--- src/rtl/ball_physics.sv ---
// Pong ball engine: moves the ball on a 64x64 grid once per tick, bounces it off
// walls and paddles, keeps both scores and declares the winner.
module ball_physics #(
    parameter int unsigned TICK_DIV    = 1_000_000,
    parameter int unsigned PADDLE_H    = 8,
    parameter int unsigned SERVE_TICKS = 32,
    parameter int unsigned WIN_SCORE   = 7
) (
    input  logic       clk,
    input  logic       reset,
    input  logic       reset_game,
    input  logic [5:0] p1y,
    input  logic [5:0] p2y,
    output logic [5:0] ball_x,
    output logic [5:0] ball_y,
    output logic [3:0] score1,
    output logic [3:0] score2,
    output logic       point_p1,
    output logic       point_p2,
    output logic       game_over,
    output logic       winner
);

    localparam int unsigned TICK_W  = (TICK_DIV > 1) ? $clog2(TICK_DIV) : 1;
    localparam int unsigned SERVE_W = $clog2(SERVE_TICKS + 1);
    localparam logic [5:0]  CENTRE  = 6'd32;

    typedef enum logic [1:0] {ST_SERVE, ST_PLAY, ST_OVER} state_e;

    state_e              state_q;
    logic [TICK_W-1:0]   tick_q;
    logic [SERVE_W-1:0]  serve_q;
    logic [5:0]          p1_meta_q, p1_sync_q, p2_meta_q, p2_sync_q;
    logic [5:0]          x_q, y_q, x_d, y_d;
    logic                dx_q, dy_q, dx_d, dy_d;
    logic [3:0]          score1_q, score2_q;
    logic                point_p1_q, point_p2_q, game_over_q, winner_q;

    logic                tick_c, hit1_c, hit2_c, score1_evt_c, score2_evt_c;
    logic [6:0]          p1_bot_c, p2_bot_c;

    assign tick_c = (tick_q == TICK_W'(TICK_DIV - 1));

    // Paddle span is evaluated 7-bit so a paddle near the bottom is clipped, not wrapped.
    assign p1_bot_c = {1'b0, p1_sync_q} + 7'(PADDLE_H - 1);
    assign p2_bot_c = {1'b0, p2_sync_q} + 7'(PADDLE_H - 1);
    assign hit1_c   = (y_q >= p1_sync_q) && ({1'b0, y_q} <= p1_bot_c);
    assign hit2_c   = (y_q >= p2_sync_q) && ({1'b0, y_q} <= p2_bot_c);

    // Next ball position; x and y are resolved independently from current values.
    always_comb begin
        y_d          = y_q;
        dy_d         = dy_q;
        x_d          = x_q;
        dx_d         = dx_q;
        score1_evt_c = 1'b0;
        score2_evt_c = 1'b0;

        if (!dy_q && (y_q == 6'd0)) begin
            dy_d = 1'b1;
            y_d  = 6'd1;
        end else if (dy_q && (y_q == 6'd63)) begin
            dy_d = 1'b0;
            y_d  = 6'd62;
        end else if (dy_q) begin
            y_d = y_q + 6'd1;
        end else begin
            y_d = y_q - 6'd1;
        end

        if (dx_q && (x_q == 6'd61) && hit2_c) begin
            dx_d = 1'b0;
            x_d  = 6'd60;
        end else if (!dx_q && (x_q == 6'd2) && hit1_c) begin
            dx_d = 1'b1;
            x_d  = 6'd3;
        end else if (dx_q && (x_q == 6'd63)) begin
            score1_evt_c = 1'b1;
        end else if (!dx_q && (x_q == 6'd0)) begin
            score2_evt_c = 1'b1;
        end else if (dx_q) begin
            x_d = x_q + 6'd1;
        end else begin
            x_d = x_q - 6'd1;
        end
    end

    always_ff @(posedge clk) begin
        if (reset || reset_game) begin
            state_q     <= ST_SERVE;
            tick_q      <= '0;
            serve_q     <= '0;
            p1_meta_q   <= '0;
            p1_sync_q   <= '0;
            p2_meta_q   <= '0;
            p2_sync_q   <= '0;
            x_q         <= CENTRE;
            y_q         <= CENTRE;
            dx_q        <= 1'b1;
            dy_q        <= 1'b1;
            score1_q    <= '0;
            score2_q    <= '0;
            point_p1_q  <= 1'b0;
            point_p2_q  <= 1'b0;
            game_over_q <= 1'b0;
            winner_q    <= 1'b0;
        end else begin
            p1_meta_q  <= p1y;
            p1_sync_q  <= p1_meta_q;
            p2_meta_q  <= p2y;
            p2_sync_q  <= p2_meta_q;
            tick_q     <= tick_c ? '0 : tick_q + TICK_W'(1);
            point_p1_q <= 1'b0;
            point_p2_q <= 1'b0;

            if (tick_c) begin
                case (state_q)
                    ST_SERVE: begin
                        if (serve_q == SERVE_W'(SERVE_TICKS - 1)) begin
                            serve_q <= '0;
                            state_q <= ST_PLAY;
                        end else begin
                            serve_q <= serve_q + SERVE_W'(1);
                        end
                    end
                    ST_PLAY: begin
                        // A score recentres the ball and aims it at the player who lost.
                        if (score1_evt_c) begin
                            score1_q   <= score1_q + 4'd1;
                            point_p1_q <= 1'b1;
                            x_q        <= CENTRE;
                            y_q        <= CENTRE;
                            dx_q       <= 1'b1;
                            if ((score1_q + 4'd1) == 4'(WIN_SCORE)) begin
                                state_q     <= ST_OVER;
                                game_over_q <= 1'b1;
                                winner_q    <= 1'b0;
                            end else begin
                                state_q <= ST_SERVE;
                            end
                        end else if (score2_evt_c) begin
                            score2_q   <= score2_q + 4'd1;
                            point_p2_q <= 1'b1;
                            x_q        <= CENTRE;
                            y_q        <= CENTRE;
                            dx_q       <= 1'b0;
                            if ((score2_q + 4'd1) == 4'(WIN_SCORE)) begin
                                state_q     <= ST_OVER;
                                game_over_q <= 1'b1;
                                winner_q    <= 1'b1;
                            end else begin
                                state_q <= ST_SERVE;
                            end
                        end else begin
                            x_q  <= x_d;
                            y_q  <= y_d;
                            dx_q <= dx_d;
                            dy_q <= dy_d;
                        end
                    end
                    ST_OVER: begin
                        state_q <= ST_OVER;
                    end
                    default: begin
                        state_q <= ST_SERVE;
                    end
                endcase
            end
        end
    end

    assign ball_x    = x_q;
    assign ball_y    = y_q;
    assign score1    = score1_q;
    assign score2    = score2_q;
    assign point_p1  = point_p1_q;
    assign point_p2  = point_p2_q;
    assign game_over = game_over_q;
    assign winner    = winner_q;

endmodule
--- config.mk ---
export PLATFORM = asap7
export DESIGN_NAME = ball_physics
export DESIGN_NICKNAME = d
export VERILOG_FILES = /design/src/rtl/ball_physics.sv
export SDC_FILE = /design/constraint.sdc
export NUM_CORES = 1
export LEC_CHECK = 0
export ABC_CLOCK_PERIOD_IN_PS = 540
export BUFFER_PORTS_ARGS = -buffer_cell BUFx2_ASAP7_75t_R
export CAP_MARGIN = 20
export CORE_MARGIN = 2
export CORE_UTILIZATION = 50
export CORNER = TC
export DETAILED_ROUTE_END_ITERATION = 8
export GPL_TIMING_DRIVEN = 0
export PLACE_DENSITY = 0.77
export SYNTH_ARGS = -nofsm -noshare
export SYNTH_HDL_FRONTEND = slang
export SYNTH_SLANG_ARGS = --single-unit
export TNS_END_PERCENT = 30
--- constraint.sdc ---
# times in ps, capacitances in fF
create_clock -name clk -period 540 [get_ports clk]
set_input_delay 54 -clock clk [delete_from_list [all_inputs] [get_ports clk]]
set_output_delay 54 -clock clk [all_outputs]
set_load 1 [all_outputs]
; ---- Word-level counts from Yosys, hierarchy flattened
; Index checks and enable logic that the tools add are counted.
[classes]
addsub = 10
magnitude_cmp = 4
n_eq_ne = 15
n_mux = 40
n_bitwise = 4
reduce_logical = 32
[ops]
columns = operator, n
row1 = 6-bit two-way mux, 13
row2 = 1-bit two-way mux, 21
row3 = 20-bit by 1-bit adder with 20-bit output (second input constant), 1
row4 = 20-bit equality test (second input constant), 1
row5 = 6-bit by 1-bit adder with 6-bit output (second input constant), 3
row6 = 6-bit equality test (second input constant), 3
row7 = 6-bit by 3-bit adder with 7-bit output (second input constant), 2
row8 = 6-bit by 7-bit less-or-equal comparator with 1-bit output, 2
row9 = 6-bit greater-or-equal comparator, 2
row10 = 6-bit zero test, 2
row11 = 6-bit by 1-bit subtractor with 6-bit output (second input constant), 2
row12 = 1-bit logical AND, 10
row13 = 2-bit two-way mux, 5
row14 = 5-bit inequality test (second input constant), 2
row15 = 5-bit AND reduction, 2
row16 = 3-bit AND reduction, 3
row17 = 4-bit by 1-bit adder with 4-bit output (second input constant), 2
row18 = 4-bit by 3-bit equality test with 1-bit output (second input constant), 2
row19 = 4-bit AND reduction, 2
row20 = 6-bit by 2-bit equality test with 1-bit output (second input constant), 1
row21 = 6-bit by 5-bit equality test with 1-bit output (second input constant), 1
row22 = 2-bit one-hot mux with 3 select lines, 1
row23 = 2-bit nonzero test, 3
row24 = 1-bit inverter, 4
row25 = other kinds (13), 15
[totals]
ff_bits = 78
out_inout_bits = 24

; ---- Longest topological paths before layout
; Gate-level depths: netlist of run 1.
[logic_depth]
word_depth = 9
depth_mapped = 9
ltp_nobuf = 8

; ---- Worst setup path after synthesis of run 1
; No wires, ideal clock.
[synth_path]
path_kind = register to register
startpoint = register tick_q[0]
endpoint = register tick_q[19]
setup_ps = 14.9
t_arrival_ps = 416.4
setup_slack_ps = 108.7
path_stages_with_launch = 9
synth_period_minus_slack_ps = 431.3
cell_sequence = DFFHQNx1 > OR5x1 > OR3x1 > OR4x1 > OR5x1 > OR3x1 > OR3x1 > XOR2x2 > AND2x4
[synth_via]
elab_chain_len = 2
word_cells_on_any_way = 3
[synth_lines]
columns = element, line_no
row1 = from (decl), 31  ; logic [TICK_W-1:0] tick_q;
row2 = from (signal assigned), 112  ; tick_q <= tick_c ? '0 : tick_q + TICK_W'(1);
row3 = "parallel branches: the longest is 2 deep, another holds 20-bit by 1-bit adder with 20-bit output", --
; Parallel ways; which one is timed is not known.
; A chain may end at the register's enable or synchronous reset.

; ---- Final worst setup path of run 1
; Same ends and word-level chain as after synthesis.

==> results.py, run 1 <==
metrics = {
    "status": {
        "status": "finished, final reports clean",
    },
    "critical_path": {
        "regToRegStartpoint": "tick_q[0]",
        "path_class": "reg2reg",
        "arrival_ps": 515,
        "rr_endpoint": "tick_q[19]",
        "worstSetupEndpointType": "flop",
        "path_max_fanout": 5,
        "startpoint_type": "flop",
        "required_ps": 593,
        "reg2reg_depth": 8,
        "regToRegSetupSlack_ps": 79,
    },
    "timing": {
        "tightest_slew_ps": 72.5,
        "setup_viol": 0,
        "rsz0062_at_grt": "false",
        "fmax_mhz": 2170,
        "layout_min_cycle_time_ps": 461,
        "drv_slew": 0,
        "fin_tns_setup_ps": 0,
        "timing_hold_violations_final": 0,
        "min_period_over_period": 0.855,
        "skew_ps": 6.40,
        "slew_headroom": 0.773,
    },
    "place": {
        "gp_congestion": 0.559,
        "hpwl_um": 735,
        "portBuffers": 38,
        "placed_cells": 528,
    },
    "power_and_ir_drop": {
        "leakagePower_nw": 59.8,
        "power_per_cell_area_nw_per_um2": 4480,
        "peakVddDrop_mv": 2.63,
    },
    "route": {
        "routedWlPerCell_um": 1.74,
        "drc": 0,
        "vias": 3688,
        "wl_m3_um": 493,
        "first_pass_iters": 3,
        "drt_iter0_drc": 82,
        "wl_m4_um": 59,
        "ant_nets": 0,
        "viasPerCell": 6.66,
        "drt_wl_total_um": 962,
        "drt-m2-wl_um": 375,
    },
    "global_routing": {
        "first_global_vias": 3551,
        "gr-usage-all-layers": 0.0567,
        "grt_overflow": 0,
        "grt_max_degree": 12,
        "grt_first_pass_wirelength_um": 1560,
    },
    "clocking": {
        "path_clk_slew_ps": 34,
        "clk_latency_ps": 67,
        "cts_root_buffer": "BUFx2",
        "cts_tree": "built",
        "clock-sinks": 78,
        "cts_buffers": 9,
        "htreeDepth": 3,
        "clockBufferDepth": 2,
    },
    "logic_synthesis": {
        "synthCells": 414,
        "syn_avg_cell_area_um2": 0.132,
        "synthSimpleGateAreaFrac": 0.304,
        "synth_comb_area_leader": "simple AND/OR/NAND/NOR gates",
        "synthAdderAreaFrac": 0.0122,
        "synth_top_area_cell": "DFFHQNx1",
        "synth_top_area_frac": 0.415,
        "ys.flop_type": "DFFHQNx1",
        "ys_seq_area_frac": 0.415,
        "ys_seq_elements": 78,
        "synth-async-reset-ratio": 0,
        "synth_area_leaders": "DFFHQNx1 (42%), AND2x2 (5.3%), AND3x1 (5.0%)",
        "syn-cell-area_um2": 54.8,
        "yosysWarnings": 1,
        "synth_compound_area_frac": 0.147,
        "synthXorXnorAreaFrac": 0.0673,
        "syn_nets": 431,
        "ys_types": 32,
    },
    "worst_hold_path": {
        "whs_endpoint": "p1_meta_q[5]",
        "hp-start": "p1y[5]",
        "hold_depth": 3,
        "hold_class": "in2reg",
    },
    "floorplanning": {
        "die_w_um": 14.5,
        "die_h_um": 14.5,
        "start_util": 0.515,
        "core.rowCount": 38,
        "dieArea_um2": 209,
        "core_area_um2": 106,
        "num_io_pins": 39,
    },
    "cells_and_area": {
        "antennaDiodeCount": 0,
        "fin_cells": 554,
        "drive_gt1_frac": 0.381,
        "utilization": 0.583,
        "fin_nets": 492,
        "areaGrowthSynthToFinish_pct": 13.1,
    },
    "job": {
        "cap_violations": 0,
    },
}
## stage by stage
stage | cell area, um^2 | hold slack (ps) | worst slack [ps] | power, mW
floorplan | 54.8 | 48.8 | 109 | 0.187
global route | 62.0 | 11.6 | 66.6 | 0.285
global placement | 59.8 | 49.2 | 92.3 | 0.190
CTS | 61.3 | 0.0994 | 78.6 | 0.278
finish | 62.0 | 19.9 | 78.5 | 0.278
detailed placement | 59.8 | 49.1 | 87.6 | 0.190
## placed cells by master (no fill, tap or decap), types with 8 or more instances in the layout
cell	count
AND3x1	31
INVx1	41
XOR2x2	11
BUFx2	77
AND4x1	9
OA211x2	9
OA21x2	12
AO21x1	19
AOI21x1	11
XNOR2x2	12
OAI21x1	8
NAND2x1	21
OR2x2	19
NOR2x1	28
AND2x2	33
DFFHQNx1	78
OR3x1	19
## where the power goes
group	internal [mW]	switching [mW]
logic	0.00585	0.00589
clock network	0.0391	0.0546
registers	0.171	0.00115
## how the worst max path moves through the flow
stage                          from          to
final                     tick_q[0]  tick_q[19]
after global routing      tick_q[0]  tick_q[19]
after CTS                 tick_q[0]  tick_q[19]
after detailed placement  tick_q[0]  tick_q[19]
after global placement    tick_q[0]  tick_q[19]
after floorplan           tick_q[0]  tick_q[19]
## final cells by class
type / count / area [um^2]
Buffer: 16 / 1.17
Fill cell: 566 / 44.4
Tap cell: 76 / 2.22
Multi-Input combinational cell: 279 / 29.1
Sequential cell: 78 / 22.7
Clock buffer: 14 / 1.33
Inverter: 41 / 1.79
Timing Repair Buffer: 50 / 3.65
## sequential cells by signal (all words and copies together) (netlist names), 2 cells and up
name       cells
p1_sync_q      6
ball_x         6
score2         4
tick_q        20
p1_meta_q      6
score1         4
state_q        2
p2_meta_q      6
p2_sync_q      6
ball_y         6
serve_q        6
## cells by family after synthesis
| logic type | after synthesis |
|---|---|
| adders and majority gates | 4 |
| AOI/OAI and AO/OA | 71 |
| xor gates and xnor gates | 23 |
| buffers and inverters | 57 |
| and+or+nand+nor | 181 |
| DFF | 78 |
## cell usage after synthesis (all sizes together) (8+ instances only)
library cell  count
AND2             34
AND3             31
AND4              9
AO21             19
AOI21            11
BUF              16
DFFHQN           78
INV              41
NAND2            21
NOR2             28
OA21             12
OA211             9
OAI21             8
OR2              19
OR3              19
XNOR2            12
XOR2             11
## worst max-delay path: stages, from the launching register on
cell and delay, ps:
DFFHQNx1 73, OR5x1 64, OR3x1 50, OR4x1 55, OR5x1 65, OR3x1 46, OR3x1 38, XOR2x2 37
AND2x4 18
## metal layers
| metal | vias up | global-route usage | share of wire |
|---|---|---|---|
| M4 | 42 | 0.0189 | 0.061 |
| M2 | 1984 | 0.114 | 0.39 |
| M3 | 143 | 0.122 | 0.51 |
| M7 | - | 0 | 0 |
| M1 | 1519 | - | - |
| M5 | 0 | 0.0203 | 0.035 |
| M6 | 0 | 0 | 0 |
## what timing repair did
action,4_1_cts,5_1_grt
endpoints found under the hold margin,3,9
resized for setup,0,0
hold buffers,3,9
setup buffers,0,0
endpoints found under the setup margin,0,0
(Power assumes the default switching activity.)
==> inputs of run 2 (changes only) <==
CORE_UTILIZATION = 45   (was 50)
CTS_CLUSTER_DIAMETER = 20   (was default)
PLACE_DENSITY = 0.71   (was 0.77)
==> run 2 against run 1 <==
Sequential power hardly changed. Critical path depth did not move. Die area grew 8.0%. Sequential cell count did not move. Cell area increased by 0.35%. Global-route usage shrank 0.41 points. Fmax up 1.3%. First-iteration DRC count shrank 11%. Routed wire length shrank 0.62%. Critical path type unchanged.
==> results.py, run 2 (synthesis gave the netlist of run 1 again) <==
metrics = {
    "worst_hold_path": {
        "hp-start": "p1y[3]",
        "hold_class": "in2reg",
        "whs_endpoint": "p1_meta_q[3]",
        "hold_depth": 2,
    },
    "timing": {
        "min_period_over_period": 0.843,
        "tightest_slew_ps": 70.7,
        "skew_ps": 4.13,
        "layout_min_cycle_time_ps": 455,
        "slew_headroom": 0.779,
        "setup_viol": 0,
        "timing_hold_violations_final": 0,
        "fmax_mhz": 2200,
        "fin_tns_setup_ps": 0,
        "rsz0062_at_grt": "false",
        "drv_slew": 0,
    },
    "floorplanning": {
        "die_h_um": 15.0,
        "die_w_um": 15.0,
        "core_area_um2": 118,
        "start_util": 0.463,
        "dieArea_um2": 226,
        "num_io_pins": 39,
        "core.rowCount": 40,
    },
    "clocking": {
        "postCtsSetupBuffers": 0,
        "cts_root_buffer": "BUFx4",
        "clock-sinks": 78,
        "cts_buffers": 9,
        "cts.repair.resized": 0,
        "cts_tree": "built",
        "postCtsHoldBufs": 0,
        "clockBufferDepth": 2,
        "htreeDepth": 3,
        "clk_latency_ps": 65,
        "path_clk_slew_ps": 23,
    },
    "route": {
        "drt_iter0_drc": 73,
        "drt_wl_total_um": 956,
        "vias": 3654,
        "ant_nets": 0,
        "routedWlPerCell_um": 1.75,
        "first_pass_iters": 4,
        "drc": 0,
        "viasPerCell": 6.68,
    },
    "critical_path": {
        "path_class": "reg2reg",
        "startpoint_type": "flop",
        "path_max_fanout": 5,
        "worstSetupEndpointType": "flop",
        "arrival_ps": 508,
        "rr_endpoint": "tick_q[19]",
        "regToRegSetupSlack_ps": 85,
        "regToRegStartpoint": "tick_q[0]",
        "required_ps": 593,
        "reg2reg_depth": 8,
    },
    "cells_and_area": {
        "regMostFlops": "tick_q",
        "final_cell_mix": "DFFHQNx1 (78), BUFx2 (55), INVx1 (41)",
        "antennaDiodeCount": 0,
        "largest_register_ff_count": 20,
        "fin_nets": 480,
        "drive_gt1_frac": 0.366,
        "final_common_cell": "DFFHQNx1",
        "final_area_um2": 62.2,
        "areaGrowthSynthToFinish_pct": 13.5,
    },
    "place": {
        "gp_congestion": 0.542,
        "hpwl_um": 725,
        "portBuffers": 38,
        "post_dp_cell_area_um2": 59.9,
    },
    "global_routing": {
        "gr-usage-all-layers": 0.0526,
        "grt_max_degree": 13,
        "grt_overflow": 0,
        "grt_first_pass_wirelength_um": 1550,
        "first_global_vias": 3397,
    },
    "status": {
        "status": "finished, final reports clean",
    },
    "power_and_ir_drop": {
        "leakagePower_nw": 60.6,
        "peakVddDrop_mv": 4.00,
        "power_per_cell_area_nw_per_um2": 5210,
    },
    "job": {
        "cap_violations": 0,
    },
}
-- run 2: stage by stage --
step | power, mW | setup WS [ps] | hold slack [ps] | instances | util
global route | 0.333 | 71.1 | 1.09 | 547 | 0.525
detailed placement | 0.190 | 87.8 | 49.1 | 532 | 0.506
global placement | 0.190 | 92.0 | 49.2 | 532 | 0.506
CTS | 0.327 | 83.8 | 4.95 | 547 | 0.525
floorplan | 0.187 | 109 | 48.8 | 414 | -
finish | 0.324 | 84.5 | 7.64 | 547 | 0.525
-- run 2: final cells by class --
| cell class | instances | area, um^2 |
|---|---|---|
| Fill cell | 615 | 56.2 |
| Sequential cell | 78 | 22.7 |
| Clock buffer | 15 | 2.30 |
| Tap cell | 80 | 2.33 |
| Buffer | 16 | 1.17 |
| Timing Repair Buffer | 38 | 2.77 |
| Inverter | 41 | 1.79 |
| Multi-Input combinational cell | 279 | 29.1 |
-- run 2: how the worst max path moves through the flow --
| stage | start | endpoint | slack [ps] | cells after the start |
|---|---|---|---|---|
| 3_5_place_dp | tick_q[0] | tick_q[19] | 88 | 8 |
| 5_1_grt | tick_q[0] | tick_q[19] | 71 | 8 |
| 3_3_place_gp | tick_q[0] | tick_q[19] | 92 | 8 |
| 4_1_cts | tick_q[0] | tick_q[19] | 84 | 8 |
| 6_report | tick_q[0] | tick_q[19] | 85 | 8 |
| 2_1_floorplan | tick_q[0] | tick_q[19] | 109 | 8 |
-- run 2: critical path: stages (launching register included) --
cell	delay [ps]
DFFHQNx1	70
OR5x1	65
OR3x1	49
OR4x1	55
OR5x1	64
OR3x1	46
OR3x1	38
XOR2x2	37
AND2x4	18
-- run 2: layer usage --
layer	vias up	wire length (um)	part of all wire	global-route usage
M5	0	34	0.036	0.0164
M2	1979	377	0.39	0.106
M3	142	485	0.51	0.109
M7	-	0	0	0
M6	0	0	0	0
M1	1496	-	-	-
M4	37	58	0.061	0.0241
-- run 2: power breakdown --
group | internal [mW] | switching (mW)
clock | 0.0829 | 0.0583
sequential | 0.172 | 0.00115
combinational | 0.00475 | 0.00553
total | 0.259 | 0.0649
==> inputs of run 3 (changes only) <==
ABC_AREA = 1   (was default)
ABC_CLOCK_PERIOD_IN_PS = 380   (was 540)
PLACE_DENSITY = 0.73   (was 0.71)
clock period = 380 ps   (was 540 ps; I/O delays follow)
==> run 3 against run 2 <==
Area after synthesis grew 18%. Total power grew 49%. Register-to-register slack lost 32 ps. Clock power grew 55%. Critical path type unchanged. Critical endpoint is now tick_q[18]. Largest cell class unchanged.
==> results.py, run 3 <==
metrics = {
    "status": {
        "status": "finished, final reports clean",
    },
    "place": {
        "hpwl_um": 893,
        "placed_cells": 651,
        "gp_congestion": 0.540,
        "portBuffers": 38,
    },
    "worst_hold_path": {
        "hold_class": "in2reg",
        "whs_endpoint": "p1_meta_q[2]",
        "hold_depth": 3,
        "hp-start": "p1y[2]",
    },
    "logic_synthesis": {
        "syn_nets": 544,
        "ys_seq_area_frac": 0.351,
        "synthCells": 527,
        "synth_top_area_frac": 0.351,
        "yosysMostFrequentCell": "DFFHQNx1",
        "yosysWarnings": 1,
        "synth.top_cells.by_count": "DFFHQNx1 (78), INVx1 (77), NOR2x1 (60)",
        "ys_seq_elements": 78,
        "ys.flop_type": "DFFHQNx1",
        "synth_top_area_cell": "DFFHQNx1",
        "synth-async-reset-ratio": 0,
        "syn_avg_cell_area_um2": 0.123,
        "synth_area_leaders": "DFFHQNx1 (35%), NOR2x1 (8.1%), NAND2x1 (6.1%)",
        "syn-cell-area_um2": 64.7,
        "ys_types": 38,
    },
    "clocking": {
        "cts_buffers": 9,
        "cts_root_buffer": "BUFx4",
        "cts_tree": "built",
        "clock-sinks": 78,
        "clockBufferDepth": 2,
        "htreeDepth": 3,
        "path_clk_slew_ps": 26,
        "cts.repair.resized": 0,
        "clk_latency_ps": 65,
    },
    "power_and_ir_drop": {
        "p_switching_uw": 101,
        "leakagePower_nw": 71.9,
        "seqPwrFrac": 0.507,
        "p_comb_frac": 0.042,
        "p_int_uw": 383,
        "power_per_cell_area_nw_per_um2": 6590,
        "p_sw_frac": 0.208,
        "finalPower_uw": 484,
        "p_clk_frac": 0.451,
        "peakVddDrop_mv": 3.51,
    },
    "floorplanning": {
        "num_io_pins": 39,
        "dieArea_um2": 256,
        "die_w_um": 16.0,
        "die_h_um": 16.0,
        "core_area_um2": 139,
        "core.rowCount": 43,
        "start_util": 0.467,
    },
    "timing": {
        "slew_headroom": 0.731,
        "tightest_slew_ps": 86.0,
        "fmax_mhz": 3060,
        "layout_min_cycle_time_ps": 327,
        "fin_tns_setup_ps": 0,
        "min_period_over_period": 0.861,
        "rsz0062_at_grt": "false",
        "drv_slew": 0,
        "timing_hold_violations_final": 0,
        "skew_ps": 4.48,
        "setup_viol": 0,
    },
    "route": {
        "ant_nets": 0,
        "first_pass_iters": 3,
        "vias": 4282,
        "viasPerCell": 6.31,
        "drt_iter0_drc": 90,
        "drc": 0,
        "routedWlPerCell_um": 1.66,
        "drt_wl_total_um": 1130,
    },
    "cells_and_area": {
        "fin_cells": 679,
        "final_cell_mix": "DFFHQNx1 (78), INVx1 (77), BUFx2 (62)",
        "regMostFlops": "tick_q",
        "largest_register_ff_count": 20,
        "areaGrowthSynthToFinish_pct": 13.5,
        "antennaDiodeCount": 0,
        "fillers": 730,
        "multi_input_area_um2": 36.6,
        "final_common_cell": "DFFHQNx1",
        "fin_nets": 605,
        "drive_gt1_frac": 0.310,
        "regArea_um2": 22.7,
    },
    "global_routing": {
        "grt_max_degree": 14,
        "grt_overflow": 0,
        "first_global_vias": 4119,
        "grt_first_pass_wirelength_um": 1870,
        "gr-usage-all-layers": 0.0551,
    },
    "critical_path": {
        "regToRegStartpoint": "tick_q[0]",
        "path_class": "reg2reg",
        "regToRegSetupSlack_ps": 53,
        "startpoint_type": "flop",
        "reg2reg_depth": 9,
        "required_ps": 433,
        "rr_endpoint": "tick_q[18]",
        "worstSetupEndpointType": "flop",
        "path_max_fanout": 6,
        "arrival_ps": 380,
    },
    "job": {
        "cap_violations": 0,
    },
}
## run 3: cell count changes after synthesis, sizes merged, moves of 11 or more
cell / before / now
AOI21: 11 / 32
AO21: 19 / 34
NAND2: 21 / 51
OAI21: 8 / 19
INV: 41 / 84
OR2: 19 / 3
NOR2: 28 / 66
## run 3: worst max-delay path by stage
stage / from / cells past startpoint / slack (ps) / to
floorplan: tick_q[0] / 10 / 75 / score2[1]
global placement: tick_q[0] / 9 / 55 / tick_q[18]
detailed placement: tick_q[0] / 9 / 52 / tick_q[18]
CTS: tick_q[0] / 9 / 52 / tick_q[18]
global route: tick_q[0] / 9 / 35 / tick_q[18]
finish: tick_q[0] / 9 / 53 / tick_q[18]
## run 3: power by group through the flow
| stage | registers [mW] | clock network (mW) | logic [mW] |
|---|---|---|---|
| final | 0.245 | 0.218 | 0.0202 |
| after CTS | 0.245 | 0.222 | 0.0205 |
| after detailed placement | 0.256 | 0 | 0.0184 |
| after global placement | 0.256 | 0 | 0.0182 |
| after floorplan | 0.256 | 0 | 0.0141 |
| after global routing | 0.245 | 0.229 | 0.0214 |
## run 3: timing repair
action                                  in CTS  in global routing
hold endpoints to repair                    12                  0
setup buffers                                0                  0
hold buffers                                12                  0
endpoints found under the setup margin       0                  0
## run 3: layout make-up
cell class / count / share of cell area
well taps: 86 / 0.0341
flip-flops and latches: 78 / 0.310
multi-input cells: 349 / 0.498
repair buffers: 50 / 0.0496
clock inverters: 2 / 0.00199
plain buffers: 16 / 0.0216
inverters: 84 / 0.0518
clock buffers: 14 / 0.0330
## run 3: worst max-delay path: stages, from the launching register on
cell and delay, ps:
DFFHQNx1 69, NOR2x2 26, NAND3x2 26, NOR3x2 25, NAND2x2 22, NOR2x2 24
NOR2x1 31, INVx1 44, AO21x1 33, NOR2x1 10
## run 3: metrics by stage
step	hold slack, ps	worst slack (ps)	area, um^2	utilization
floorplan	45.0	74.7	64.7	-
global placement	49.5	55.4	70.0	0.505
detailed placement	49.1	52.3	70.0	0.505
CTS	4.58	51.7	73.4	0.530
global route	1.85	35.3	73.4	0.530
finish	6.90	53.0	73.4	0.530
## run 3: cells by family (layout without fill, tap and decap cells)
| group | after synthesis | after routing | share of synthesized area |
|---|---|---|---|
| buffers and inverters | 100 | 166 | 0.0834 |
| adder cells (fa/ha/maj) | 2 | 2 | 0.00631 |
| XOR/XNOR | 18 | 18 | 0.0446 |
| AND/OR/NAND/NOR | 215 | 215 | 0.324 |
| AO/OA/AOI/OAI | 114 | 114 | 0.190 |
| flip-flops | 78 | 78 | 0.351 |
## run 3: layer usage
metal | global-route usage | wire length [um]
M5 | 0.0202 | 38
M3 | 0.118 | 593
M2 | 0.112 | 426
M4 | 0.0158 | 69
M7 | 0 | 0
M6 | 0 | 0
